### config.mk
export PLATFORM = asap7
export DESIGN_NAME = latch_bank_write_ctrl
export DESIGN_NICKNAME = d
export VERILOG_FILES = /design/src/rtl/latch_ctrl_pkg.sv /design/src/rtl/rr_arbiter.sv /design/src/rtl/latch_bank_write_ctrl.sv
export SDC_FILE = /design/constraint.sdc
export NUM_CORES = 1
export LEC_CHECK = 0
export BUFFER_PORTS_ARGS = -buffer_cell BUFx2_ASAP7_75t_R
export CAP_MARGIN = 20
export CORE_MARGIN = 1
export CORE_UTILIZATION = 54
export CORNER = TC
export CTS_CLUSTER_SIZE = 12
export DETAILED_ROUTE_END_ITERATION = 12
export PLACE_DENSITY = 0.85
export SLEW_MARGIN = 40
export SYNTH_ARGS = -nofsm -noshare
export SYNTH_HDL_FRONTEND = slang
export SYNTH_HIERARCHICAL = 1
export SYNTH_MINIMUM_KEEP_SIZE = 0
export SYNTH_SLANG_ARGS = --single-unit
### constraint.sdc
# times in ps, capacitances in fF
create_clock -name clk -period 530 [get_ports clk]
set_input_delay 26.5 -clock clk [delete_from_list [all_inputs] [get_ports clk]]
set_output_delay 26.5 -clock clk [all_outputs]
set_load 1 [all_outputs]
### src/rtl/latch_ctrl_pkg.sv
// Shared types for the latch-bank write controller: FSM state encoding and
// the width of the enable-open down-counter.
package latch_ctrl_pkg;

  typedef enum logic [1:0] {
    IDLE  = 2'd0,
    SETUP = 2'd1,
    OPEN  = 2'd2,
    HOLD  = 2'd3
  } state_e;

  localparam int OPEN_CNT_W = 4;

endpackage

### src/rtl/rr_arbiter.sv
// Combinational round-robin pick: first requester at or after ptr, wrapping.
// The pointer register is owned by the caller.
module rr_arbiter #(
  parameter int N = 4,
  localparam int PW = (N > 1) ? $clog2(N) : 1
) (
  input  logic [N-1:0]  req,
  input  logic [PW-1:0] ptr,
  input  logic          enable,
  output logic [N-1:0]  gnt,
  output logic [PW-1:0] idx,
  output logic          valid
);

  int k;

  always_comb begin
    gnt   = '0;
    idx   = '0;
    valid = 1'b0;
    k     = 0;
    for (int i = 0; i < N; i++) begin
      k = int'(ptr) + i;
      if (k >= N) k = k - N;
      if (enable && !valid && req[k]) begin
        valid  = 1'b1;
        gnt[k] = 1'b1;
        idx    = PW'(k);
      end
    end
  end

endmodule

### src/rtl/latch_bank_write_ctrl.sv
// Arbitrated write sequencer for a bank of D-latch words: each write runs
// data-setup -> enable-open -> enable-closed hold so data brackets every en edge.
module latch_bank_write_ctrl #(
  parameter int NREQ     = 4,
  parameter int DW       = 8,
  parameter int NWORDS   = 4,
  parameter int OPEN_CYC = 1,
  localparam int AW = (NWORDS > 1) ? $clog2(NWORDS) : 1,
  localparam int PW = (NREQ > 1) ? $clog2(NREQ) : 1
) (
  input  logic                 clk,
  input  logic                 rst,
  input  logic [NREQ-1:0]      req,
  input  logic [NREQ*AW-1:0]   addr,
  input  logic [NREQ*DW-1:0]   wdata,
  output logic [NREQ-1:0]      gnt,
  output logic [NREQ-1:0]      done,
  output logic [DW-1:0]        lat_data,
  output logic [NWORDS-1:0]    lat_en,
  output logic                 busy
);

  import latch_ctrl_pkg::*;

  state_e                state;
  logic [OPEN_CNT_W-1:0] cnt;
  logic [AW-1:0]         addr_q;
  logic [PW-1:0]         rr_ptr;
  logic [NREQ-1:0]       arb_gnt;
  logic [PW-1:0]         arb_idx;
  logic                  arb_valid;

  // Out-of-range addresses decode to no enable, so the write is sequenced harmlessly.
  function automatic logic [NWORDS-1:0] word_sel(input logic [AW-1:0] a);
    logic [NWORDS-1:0] s;
    s = '0;
    for (int j = 0; j < NWORDS; j++)
      if (int'(a) == j) s[j] = 1'b1;
    return s;
  endfunction

  rr_arbiter #(.N(NREQ)) u_arb (
    .req    (req),
    .ptr    (rr_ptr),
    .enable (state == IDLE),
    .gnt    (arb_gnt),
    .idx    (arb_idx),
    .valid  (arb_valid)
  );

  always_ff @(posedge clk) begin
    if (rst) begin
      state    <= IDLE;
      gnt      <= '0;
      done     <= '0;
      lat_en   <= '0;
      lat_data <= '0;
      busy     <= 1'b0;
      rr_ptr   <= '0;
      cnt      <= '0;
    end else begin
      case (state)
        IDLE: begin
          if (arb_valid) begin
            state    <= SETUP;
            busy     <= 1'b1;
            gnt      <= arb_gnt;
            addr_q   <= addr[arb_idx*AW +: AW];
            lat_data <= wdata[arb_idx*DW +: DW];
            rr_ptr   <= (int'(arb_idx) == NREQ - 1) ? '0 : arb_idx + 1'b1;
          end
        end
        SETUP: begin
          state  <= OPEN;
          lat_en <= word_sel(addr_q);
          cnt    <= OPEN_CNT_W'(OPEN_CYC - 1);
        end
        OPEN: begin
          if (cnt == '0) begin
            state  <= HOLD;
            lat_en <= '0;
            done   <= gnt;
          end else begin
            cnt <= cnt - 1'b1;
          end
        end
        HOLD: begin
          state <= IDLE;
          gnt   <= '0;
          done  <= '0;
          busy  <= 1'b0;
        end
        default: state <= IDLE;
      endcase
    end
  end

endmodule

# Word level (Yosys, flattened, before mapping)
# Cells that the tools add are included.
[word_totals]
reg_bits = 31
latch_bits = 0
ram_bits = 0
romBits = 0
inputBits = 46
out_inout_bits = 21
elab_cells = 127
memories = 0
[op_classes]
n_addsub = 9
mul = 0
div_mod_pow = 0
magnitude_cmp = 12
n_eq_ne = 10
n_shift = 2
muxes = 54
n_bitwise = 4
n_reduce_logical = 27
[op_table]
columns = ["operator", "n"]
rows = [
  ["$ge A32 B1 Y1 const B", 4],
  ["$lt A32 B4 Y1 const B", 4],
  ["$mux W32", 4],
  ["$ge A32 B4 Y1 const B", 3],
  ["$sub A32 B4 Y32 const B", 3],
  ["$mux W4", 8],
  ["$pmux W4 S2", 4],
  ["$shiftx A32 B6 Y8", 1],
  ["$mux W1", 21],
  ["$mux W2", 7],
  ["$or A4 B4 Y4", 3],
  ["$reduce_and A2 Y1", 6],
  ["$logic_and A1 B1 Y1", 11],
  ["$bmux W1 S2", 4],
  ["$demux W1 S2", 4],
  ["$eq A2 B2 Y1 const B", 4],
  ["$pmux W2 S4", 1],
  ["$shiftx A8 B4 Y2", 1],
  ["$add A2 B2 Y3 const B", 2],
  ["$eq A2 B1 Y1 const B", 3],
  ["$ne A2 B2 Y1 const B", 3],
  ["$reduce_bool A2 Y1", 3],
  ["$logic_not A2 Y1", 2],
  ["$logic_not A4 Y1", 1],
  ["other kinds (9)", 11],
]

# Logic depth before layout (Yosys ltp)
# Gate-level depths: netlist of the first run.
[depth]
depth_word = 21
ltp_mapped = 12
mapped_depth_nobuf = 10

# Cells and area by module
# Netlist of the first run, hierarchy kept.
[by_module_without_submodules]
columns = ["module", "n_inst", "cells_each", "area_per_inst_um2", "seq_area_each_um2"]
rows = [
  ["latch_bank_write_ctrl", 1, 247, 27.046, 9.040],
  ["rr_arbiter", 1, 60, 6.488, 0.000],
]

# Worst setup path before layout of the first run
# OpenSTA, ideal clock, no wires.
[synth_timing]
path_kind = "register -> register"
from = "register state[0]"
to = "register addr_q[1]"
setup_ps = 21.6
arrival_time_ps = 384.3
required_ps = 508.4
path_slack_ps = 124.1
stages_incl_launch_ff = 13
path_buffers = 3
synth_period_minus_slack_ps = 405.9
path_cell_list = "DFFHQNx1 -> BUFx2 -> BUFx2 -> AND2x2 -> AND2x2 -> AOI22x1 -> AND4x2 -> OR3x1 -> BUFx3 -> NAND2x1 -> OA211x2 -> OR3x1 -> OAI21x1"
[synth_via]
elab_chain_cells = 16
word_cells_on_any_way = 21
cone_classes = "1 x shift; 8 x mux; 12 x reduce/logical"
[synth_rtl]
columns = ["item", "line_no", "source"]
rows = [
  ["start: declaration", "latch_bank_write_ctrl.sv:25", "state_e state;"],
  ["start signal: assignment", "latch_bank_write_ctrl.sv:53", "state <= IDLE;"],
  ["start signal: assignment", "latch_bank_write_ctrl.sv:65", "state <= SETUP;"],
  ["start signal: assignment", "latch_bank_write_ctrl.sv:74", "state <= OPEN;"],
  ["$logic_not A2 Y1 (*)", "latch_bank_write_ctrl.sv:45", ".enable (state == IDLE),"],
  ["$logic_and A1 B1 Y1", "rr_arbiter.sv:25", "if (enable && !valid && req[k]) begin"],
  ["$mux W1", "rr_arbiter.sv:25", ""],
  ["$logic_not A1 Y1", "rr_arbiter.sv:25", ""],
  ["$logic_and A1 B1 Y1 (2 in a row)", "rr_arbiter.sv:25", ""],
  ["$mux W1", "rr_arbiter.sv:25", ""],
  ["$logic_not A1 Y1", "rr_arbiter.sv:25", ""],
  ["$logic_and A1 B1 Y1 (2 in a row)", "rr_arbiter.sv:25", ""],
  ["$mux W1", "rr_arbiter.sv:25", ""],
  ["$logic_not A1 Y1", "rr_arbiter.sv:25", ""],
  ["$logic_and A1 B1 Y1 (2 in a row)", "rr_arbiter.sv:25", ""],
  ["$mux W2 (*)", "rr_arbiter.sv:25", ""],
  ["net arb_idx[1]", "latch_bank_write_ctrl.sv:30", "logic [PW-1:0] arb_idx;"],
  ["$shiftx A8 B4 Y2 (*)", "latch_bank_write_ctrl.sv:68", "addr_q <= addr[arb_idx*AW +: AW];"],
  ["end signal: assignment", "latch_bank_write_ctrl.sv:68", ""],
  ["end: declaration", "latch_bank_write_ctrl.sv:27", "logic [AW-1:0] addr_q;"],
]
# The timed path passes the listed nets; every way through them passes the cells marked *.
# A chain may end at the register's enable or synchronous reset.

# Final worst setup path of the first run
[layout_timing]
from = "register rr_ptr[1]"
to = "register addr_q[1]"
[layout_via]
elab_chain_cells = 20
word_cells_on_any_way = 47
cone_classes = "7 x add/sub; 4 x order compare; 1 x shift; 24 x mux; 11 x reduce/logical"
[layout_rtl]
columns = ["item", "line_no", "source"]
rows = [
  ["start: declaration", "latch_bank_write_ctrl.sv:28", "logic [PW-1:0] rr_ptr;"],
  ["start signal: assignment", "latch_bank_write_ctrl.sv:70", "rr_ptr <= (int'(arb_idx) == NREQ - 1) ? '0 : arb_idx + 1'b1;"],
  ["parallel branches: the longest is 18 deep, another holds $sub A32 B4 Y32", "--", ""],
  ["$mux W2 (*)", "rr_arbiter.sv:25", ""],
  ["net arb_idx[0]", "latch_bank_write_ctrl.sv:30", ""],
  ["$shiftx A8 B4 Y2 (*)", "latch_bank_write_ctrl.sv:68", ""],
]
# Mark *: on every way through the listed nets, which the timed path passes. The select of a mux whose other input is x is not followed.

==> run summary, run 1 <==
GR Util All Layers - 0.08006
Syn Inst Count - 307
Drc violations - 0
Post-layout nets - 415
Area grow syn2layout - 18.43%
Reg clk slew, reported paths - 33 ps
Hold Path Class - input port to register
Commonest non-fill, non-tap cells in the layout - BUFx2 (72), INVx1 (56), DFFHQNx1 (31)
First-pass GRT wire length - 1065 um
Final setup vio count - 0
CP Data Required Time - 567 ps
Power density cells - 12260 mW/mm^2
Multi-input gate area - 20.48 sq um
Initial Utilization - 0.5665
Initial drt markers - 69
Yosys Warn Count - 33
Seq cells post-synth - 31
Clk Latency, worst-skew pair - 52 ps
Synth area leader - DFFHQNx1
Most common cell after layout, fill and taps aside - BUFx2
Vias per cell - 6.453
Die width - 9.880 um
Largest cells by area after synthesis - DFFHQNx1 (27%), AO21x1 (7.8%), INVx1 (7.3%)
Placed insts - 417
CP arrival - 499 ps
Post-DRT Antenna Nets - 0
Crit path max fanout - 16
CP Capture Type - register
Sink Count - 31
CTS tree - done
Setup TNS - 0 ps
DR vias - 2749
Distinct cells, synth - 31
VDD IR-drop max - 4.319 mV
Total power - 486.9 uW
DRT Wirelength - 642 um
Post-Place Worst Slack - 72.30 ps
Core ar. - 59.19 sq um
Fraction of layout cells with a size suffix above 1 - 0.3946
CTS H-tree lvls - 2
Sequential area share after synthesis - 0.2696
Slew @ Worst Pin - 127.9 ps
Final setup skew - 5.083 ps
First-pass DRT Iterations - 3
Crit path time final - 461.8 ps
Synth Cell Area - 33.53 sq um
HPWL Detailed - 510.5 um
Total I/O pin count - 67
Worst slew margin - 0.6003
Syn_nets - 353
Final worst slack - 68.15 ps
Site Rows - 28
IO buf count - 66
Outcome - finished, final reports clean
Total gr overflow - 0
Max Cap Violations - 0
Die area - 97.61 sq um
GP Congestion - 0.5480
Top-area cell type share of the netlist area - 0.2696
Diodes inserted - 0
Clk buf depth - 2
Synth Area per Inst - 0.1092 sq um
RSZ-0062 raised after global routing - false
Root Buffer - BUFx2
Num CTS Buffers - 5
Final Slew Violations - 0
Post-CTS Setup Bufs - 0
Largest net degree at the start of global routing - 42
Final Hold Fails - 0
Register area - 9.040 sq um
Fin Hold WS - 17.17 ps
Die Y - 9.880 um
CP Launch Type - register
Period Utilization, post-route - 0.8714
Finished Layout Cells - 426
Fillers - 337
CP Class - register to register
Fmax - 2165 MHz
Static Leak - 34.49 nW
Vias in the first global route - 2542
Avg WL per Cell - 1.507 um
==> what timing repair did <==
action | in CTS | in global routing
gates resized for setup | 0 | 0
hold buffers | 0 | 1
endpoints found under the hold margin | 0 | 3
==> through the flow <==
step / utilization / cell area [sq um]
after floorplan: - / 33.53
after global placement: 0.6569 / 38.88
after detailed placement: 0.6569 / 38.88
after CTS: 0.6697 / 39.64
after global routing: 0.6709 / 39.72
final: 0.6709 / 39.72
==> final cells by class <==
type                       count  share of cell area
multi-input combinational    202              0.5158
sequential                    31              0.2276
timing repair buffer          71              0.1318
inverter                      58             0.06461
tap                           56             0.04112
clock buffer                   7             0.01725
clock inverter                 1            0.001836
==> registers in the layout, indices dropped and copies added, names as in the netlist <==
register and flops:
lat_en 4, gnt 4, done 4, addr_q 2, state 2, busy 1, lat_data 8, rr_ptr 2
cnt 4
==> report_power, final <==
part	leakage, nW	switching, mW	internal [mW]
combinational	26.7	0.171	0.157
clock	0.861	0.0245	0.0216
sequential	6.92	0.0114	0.102
==> final timing paths <==
check	from	end	cells past startpoint	slack, ps
worst max-delay path	rr_ptr[1]$_SDFFE_PP0P_	addr_q[1]$_DFFE_PP_	10	68
worst max register to register	rr_ptr[1]$_SDFFE_PP0P_	addr_q[1]$_DFFE_PP_	10	68
worst min-delay path	rst	cnt[2]$_SDFFE_PP0P_	3	17
worst min register to register	addr_q[0]$_DFFE_PP_	addr_q[0]$_DFFE_PP_	1	60
==> critical path: stages (launching register included) <==
cell      delay (ps)
DFFHQNx1          52
INVx1             61
INVx2             36
AND2x2            35
AOI22x1           24
AND4x2            45
OR3x1             52
INVx1             43
OA211x2           53
OR3x1             33
OAI21x1            9
==> synthesized netlist by cell type <==
| master | instances |
|---|---|
| AOI22x1 | 1 |
| AO221x1 | 1 |
| BUFx2 | 9 |
| OAI21x1 | 13 |
| AO32x1 | 2 |
| INVx1 | 56 |
| NAND2x1 | 17 |
| AO22x1 | 2 |
| AO21x1 | 30 |
| AO221x2 | 1 |
| OR2x2 | 3 |
| AO211x2 | 3 |
| OA21x2 | 15 |
| INVx2 | 2 |
| NOR3x1 | 2 |
| OR3x1 | 20 |
| AND2x2 | 20 |
| OR4x1 | 4 |
| OA31x2 | 2 |
| AND5x1 | 1 |
| XNOR2x2 | 1 |
| BUFx6f | 3 |
| NOR2x1 | 20 |
| BUFx3 | 4 |
| AND4x1 | 2 |
| AO31x2 | 1 |
| DFFHQNx1 | 31 |
| AND3x1 | 17 |
| AND4x2 | 2 |
| AOI21x1 | 5 |
| OA211x2 | 17 |
==> cells by family (layout without fill, tap and decap cells) <==
group / count (synthesis) / in the layout / synth area share
AND/OR/NAND/NOR: 108 / 108 / 0.2913
AO/OA/AOI/OAI: 93 / 93 / 0.3148
buffers and inverters: 74 / 137 / 0.1196
flip-flops: 31 / 31 / 0.2696
XOR/XNOR: 1 / 1 / 0.004783
==> layer usage <==
layer / routed length, um / track usage / vias to the layer above / part of all wire
M7: 0 / 0 / - / 0
M6: 0 / 0 / 0 / 0
M5: 31 / 0.03316 / 0 / 0.048
M4: 71 / 0.03638 / 34 / 0.11
M3: 297 / 0.1482 / 155 / 0.46
M2: 242 / 0.1745 / 1405 / 0.38
M1: - / - / 1155 / -
No activity file was read; power rests on OpenSTA's default activity.
==> run 2, diff against run 1 <==
Settings changed: CORE_UTILIZATION 54 to 57, PLACE_DENSITY 0.85 to 0.86, SYNTH_HIERARCHICAL 1 to not set, SYNTH_MINIMUM_KEEP_SIZE 0 to not set.
==> run 2 against run 1 <==
- critical path depth fell by 3
- design area rose by 23%
- critical path type unchanged
- via count rose by 39%
- largest power group unchanged
- highest routed layer unchanged
- clock skew rose by 0.56 ps
- utilization fell by 2.1 points
- routed wire length rose by 54%
==> run summary, run 2 <==
Final setup skew - 5.642 ps
Power density cells - 11660 mW/mm^2
Cell area after layout - 48.81 sq um
Slew @ Worst Pin - 171.3 ps
Reg2Reg Depth - 7
Fillers - 420
Root Buffer - BUFx2
Final Hold Fails - 0
Crit path max fanout - 14
Final setup vio count - 0
Vias in the first global route - 3413
Fraction of layout cells with a size suffix above 1 - 0.5089
FF-to-FF Start - state[1]$_SDFFE_PP0P_
DR vias - 3809
M3 WL post-DR - 492 um
Die width - 10.77 um
Vias per cell - 8.298
Top-area cell type share of the netlist area - 0.2063
Drc violations - 0
HPWL Detailed - 716.2 um
Synth Area per Inst - 0.1248 sq um
Static Leak - 40.90 nW
Max Cap Violations - 0
Reg with most FFs - lat_data
Die area - 115.9 sq um
Avg WL per Cell - 2.157 um
Commonest non-fill, non-tap cells in the layout - BUFx2 (72), OA211x2 (43), INVx1 (32)
M4 wire len - 122 um
VDD IR-drop max - 3.345 mV
Post-Place Worst Slack - 89.56 ps
Most common cell in the netlist - OA211x2
Diodes inserted - 0
Reg clk slew, reported paths - 33 ps
Seq cells post-synth - 31
CTS tree - done
Hold Path Class - input port to register
First-pass GRT wire length - 1540 um
Worst Hold Depth - 3
Num CTS Buffers - 5
CP Class - register to register
RSZ-0062 raised after global routing - false
Most common cell after layout, fill and taps aside - BUFx2
Clk buf depth - 2
Initial drt markers - 180
Synth Cell Area - 43.81 sq um
Post-DRT Antenna Nets - 0
Syn_nets - 397
IO buf count - 66
Synth area leader - DFFHQNx1
Yosys Warn Count - 1
Setup TNS - 0 ps
Distinct cells, synth - 34
Area grow syn2layout - 11.41%
Routed length on M2 - 319 um
Top cells by count, synth - OA211x2 (43), INVx1 (32), DFFHQNx1 (31)
M3 GRT Util - 0.2121
Final worst slack - 85.06 ps
CTS H-tree lvls - 2
Die Y - 10.77 um
Hold path start - rst
Site Rows - 32
CP arrival - 484 ps
DP Area - 47.71 sq um
Largest cells by area after synthesis - DFFHQNx1 (21%), OA211x2 (11%), AO211x2 (11%)
Sequential area share after synthesis - 0.2063
Outcome - finished, final reports clean
CP Launch Type - register
Core ar. - 75.12 sq um
Largest net degree at the start of global routing - 48
Total gr overflow - 0
Syn Inst Count - 351
CP Data Required Time - 569 ps
First-pass DRT Iterations - 4
Initial Utilization - 0.5833
GR Layer Usage M2 - 0.2254
Fin Hold WS - 13.99 ps
Crit path time final - 444.9 ps
Clk Latency, worst-skew pair - 52 ps
Worst slew margin - 0.4647
Top_reg_cell synth - DFFHQNx1
GR peak layer - M2
Fmax - 2247 MHz
GP Congestion - 0.5497
Crit path from - state[1]$_SDFFE_PP0P_
Asr flop ratio synth - 0
Max reg flops - 8
Total power - 569.2 uW
Sink Count - 31
Total I/O pin count - 67
DRT Wirelength - 990 um
Final Slew Violations - 0
CP Capture Type - register
Period Utilization, post-route - 0.8395
Post-layout nets - 440
Grt M4 use - 0.02547
GR Util All Layers - 0.1028
==> run 2: cell types whose count changed after synthesis, moves of 14 or more <==
| cell | before | now |
|---|---|---|
| AO211x2 | 3 | 20 |
| AO21x1 | 30 | 10 |
| OR4x1 | 4 | 27 |
| BUFx2 | 9 | 23 |
| AND4x1 | 2 | 21 |
| OA211x2 | 17 | 43 |
| INVx1 | 56 | 32 |
==> run 2: path summary, 6_finish.rpt <==
kind	endpoint	slack, ps
worst max register to register	lat_data[6]$_SDFFE_PP0P_	85
worst max-delay path	lat_data[6]$_SDFFE_PP0P_	85
worst min-delay path	gnt[3]$_SDFFE_PP0P_	14
worst min register to register	busy$_SDFFE_PP0P_	59
==> run 2: metrics by stage <==
step | utilization | instances
4_1_cts | 0.6498 | 459
3_5_place_dp | 0.6351 | 450
3_3_place_gp | 0.6351 | 450
5_1_grt | 0.6498 | 459
6_report | 0.6498 | 459
2_1_floorplan | - | 351
==> run 2: what timing repair did <==
item	4_1_cts	5_1_grt
gates resized for setup	0	0
hold buffers	1	0
setup endpoints to repair	0	0
setup buffers	0	0
endpoints found under the hold margin	4	0
==> run 2: per-layer routing <==
| metal | vias to the layer above | part of all wire |
|---|---|---|
| M1 | 1429 | - |
| M7 | - | 0 |
| M3 | 333 | 0.50 |
| M5 | 0 | 0.057 |
| M6 | 0 | 0 |
| M4 | 69 | 0.12 |
| M2 | 1978 | 0.32 |
==> run 2: report_power, final <==
group / internal [mW] / switching, mW
logic: 0.178 / 0.211
clock network: 0.0351 / 0.0259
registers: 0.101 / 0.0174
==> run 2: kinds of logic (layout without fill, tap and decap cells) <==
| kind of cell | count (synthesis) | count (layout) | share of synthesized area |
|---|---|---|---|
| AO/OA/AOI/OAI | 126 | 126 | 0.4106 |
| flip-flops | 31 | 31 | 0.2063 |
| AND/OR/NAND/NOR | 125 | 125 | 0.2762 |
| buffers and inverters | 69 | 113 | 0.1068 |
==> run 2: critical path, cell delays in order (launching register included) <==
cell	delay, ps
DFFHQNx1	91
AND2x2	50
AND2x2	30
AO22x2	38
OR4x1	38
AO32x1	90
NAND2x2	63
OA221x2	30
==> run 2: layout make-up <==
type / count / area, sq um / area share
Tap cell: 64 / 1.866 / 0.03823
Inverter: 33 / 1.458 / 0.02987
Clock buffer: 8 / 1.035 / 0.02121
Timing Repair Buffer: 72 / 5.322 / 0.1090
Sequential cell: 31 / 9.040 / 0.1852
Multi-Input combinational cell: 251 / 30.09 / 0.6165
==> run 3, diff against run 2 <==
Clock period 530 ps to 450 ps, I/O delays scaled along.
==> run 3 against run 2 <==
- maximum frequency increased by 1.1%
- clock skew decreased by 1.3 ps
- die area unchanged
- largest cell class unchanged
- utilization increased by 0.62 points
- via count increased by 1.1%
- sequential power increased by 13%
- clock-buffer cell count unchanged
- final cell count increased by 0.87%
- setup slack got worse by 75 ps
==> run summary, run 3 (synthesis results as in run 2) <==
Root Buffer - BUFx2
Post-CTS Setup Bufs - 0
Max reg flops - 8
CP Capture Type - register
Post-DRT Antenna Nets - 0
Final Hold Fails - 0
Final worst slack - 9.766 ps
Die Y - 10.77 um
VDD IR-drop max - 5.013 mV
Total I/O pin count - 67
Final Slew Violations - 0
Reg clk slew, reported paths - 34 ps
Die width - 10.77 um
Fillers - 399
Worst path max stage delay - 82 ps
IO buf count - 66
Reg with most FFs - lat_data
Sw Share - 0.4454
CP Data Required Time - 500 ps
DRT Wirelength - 990 um
Fraction of layout cells with a size suffix above 1 - 0.5138
CTS Hold Buffers Added - 1
Final setup skew - 4.307 ps
CTS H-tree lvls - 2
Crit path time final - 440.2 ps
Post-Route Utilization - 0.6561
CP arrival - 490 ps
Fin Hold WS - 5.997 ps
GP Congestion - 0.6015
RSZ-0062 raised after global routing - false
Placed insts - 454
Worst slew margin - 0.5103
Post-layout nets - 444
Critical-path cell list - NAND2x1 > OA211x2 > AO21x1 > AOI21x1 > OA211x2 > OR4x1 > OA221x2
GR Util All Layers - 0.1020
Power density cells - 13810 mW/mm^2
Area grow syn2layout - 12.48%
First-pass GRT wire length - 1525 um
Initial drt markers - 135
Most common cell after layout, fill and taps aside - BUFx2
Total gr overflow - 0
CP top delay family - compound AO/OA/AOI/OAI gates
Core ar. - 75.12 sq um
Clk Latency, worst-skew pair - 52 ps
Sw Pwr - 303.1 uW
Vias in the first global route - 3510
Slew @ Worst Pin - 156.7 ps
Flop pwr share - 0.199
Vias per cell - 8.317
Period Utilization, post-route - 0.9783
Clk buf depth - 2
Worst path slowest cell - DFFHQNx1
Largest net degree at the start of global routing - 49
Drc violations - 0
Setup TNS - 0 ps
Total power - 680.4 uW
Crit path max fanout - 22
CP Class - register to register
Finished Layout Cells - 463
Cell area after layout - 49.28 sq um
Num CTS Buffers - 5
HPWL Detailed - 713.5 um
Fmax - 2272 MHz
Sink Count - 31
Pint - 377.3 uW
CP Launch Type - register
Post-Place Worst Slack - 23.23 ps
Diodes inserted - 0
Clock power share - 0.107
Die area - 115.9 sq um
Site Rows - 32
Hold Path Class - input port to register
Final setup vio count - 0
Outcome - finished, final reports clean
Commonest non-fill, non-tap cells in the layout - BUFx2 (72), OA211x2 (43), INVx1 (32)
DR vias - 3851
Max Cap Violations - 0
CP most frequent cell - OA211x2
CTS tree - done
Combinational share of power - 0.695
Avg WL per Cell - 2.138 um
DP Area - 48.17 sq um
WP buf/inv - 0
Initial Utilization - 0.5833
First-pass DRT Iterations - 4
Cts repair resizes - 0
Static Leak - 41.61 nW
[run 3: cell types whose count changed in the layout (fill, tap and decap cells not counted)]
cell and change:
BUFx3 +2, BUFx6f +2
[run 3: worst reg2reg max path, delay by kind of cell, from the launching register on]
kind               cells  stage delay (ps)
AOI/OAI and AO/OA      5              280
and+or+nand+nor        2               77
DFF                    1               82
[run 3: power groups by stage]
| stage | clock network [mW] | logic [mW] | registers (mW) |
|---|---|---|---|
| floorplan | 0 | 0.441 | 0.134 |
| global placement | 0 | 0.462 | 0.139 |
| detailed placement | 0 | 0.466 | 0.139 |
| CTS | 0.0727 | 0.467 | 0.135 |
| global route | 0.0753 | 0.487 | 0.137 |
| finish | 0.0726 | 0.473 | 0.135 |
[run 3: final cells by class]
cell class,instances,area [sq um],area share
inverters,33,1.458,0.02959
clock buffers,8,1.035,0.02101
flip-flops and latches,31,9.040,0.1834
repair buffers,76,5.788,0.1175
well taps,64,1.866,0.03787
multi-input cells,251,30.09,0.6107
[run 3: per-layer routing]
layer  vias up  part of all wire  GRT usage  wire (um)
M4          53              0.11    0.02726        109
M6           0                 0          0          0
M3         302              0.52     0.2204        510
M7           -                 0          0          0
M2        2058              0.32     0.2109        320
M1        1438                 -          -          -
M5           0             0.051    0.03466         50
[run 3: path summary, 6_finish.rpt]
kind,startpoint,to,slack [ps],cells past startpoint
setup / recovery,rr_ptr[0]$_SDFFE_PP0P_,lat_data[1]$_SDFFE_PP0P_,10,7
hold reg to reg,busy$_SDFFE_PP0P_,busy$_SDFFE_PP0P_,58,1
setup reg to reg,rr_ptr[0]$_SDFFE_PP0P_,lat_data[1]$_SDFFE_PP0P_,10,7
hold / removal,rst,cnt[2]$_SDFFE_PP0P_,6,3
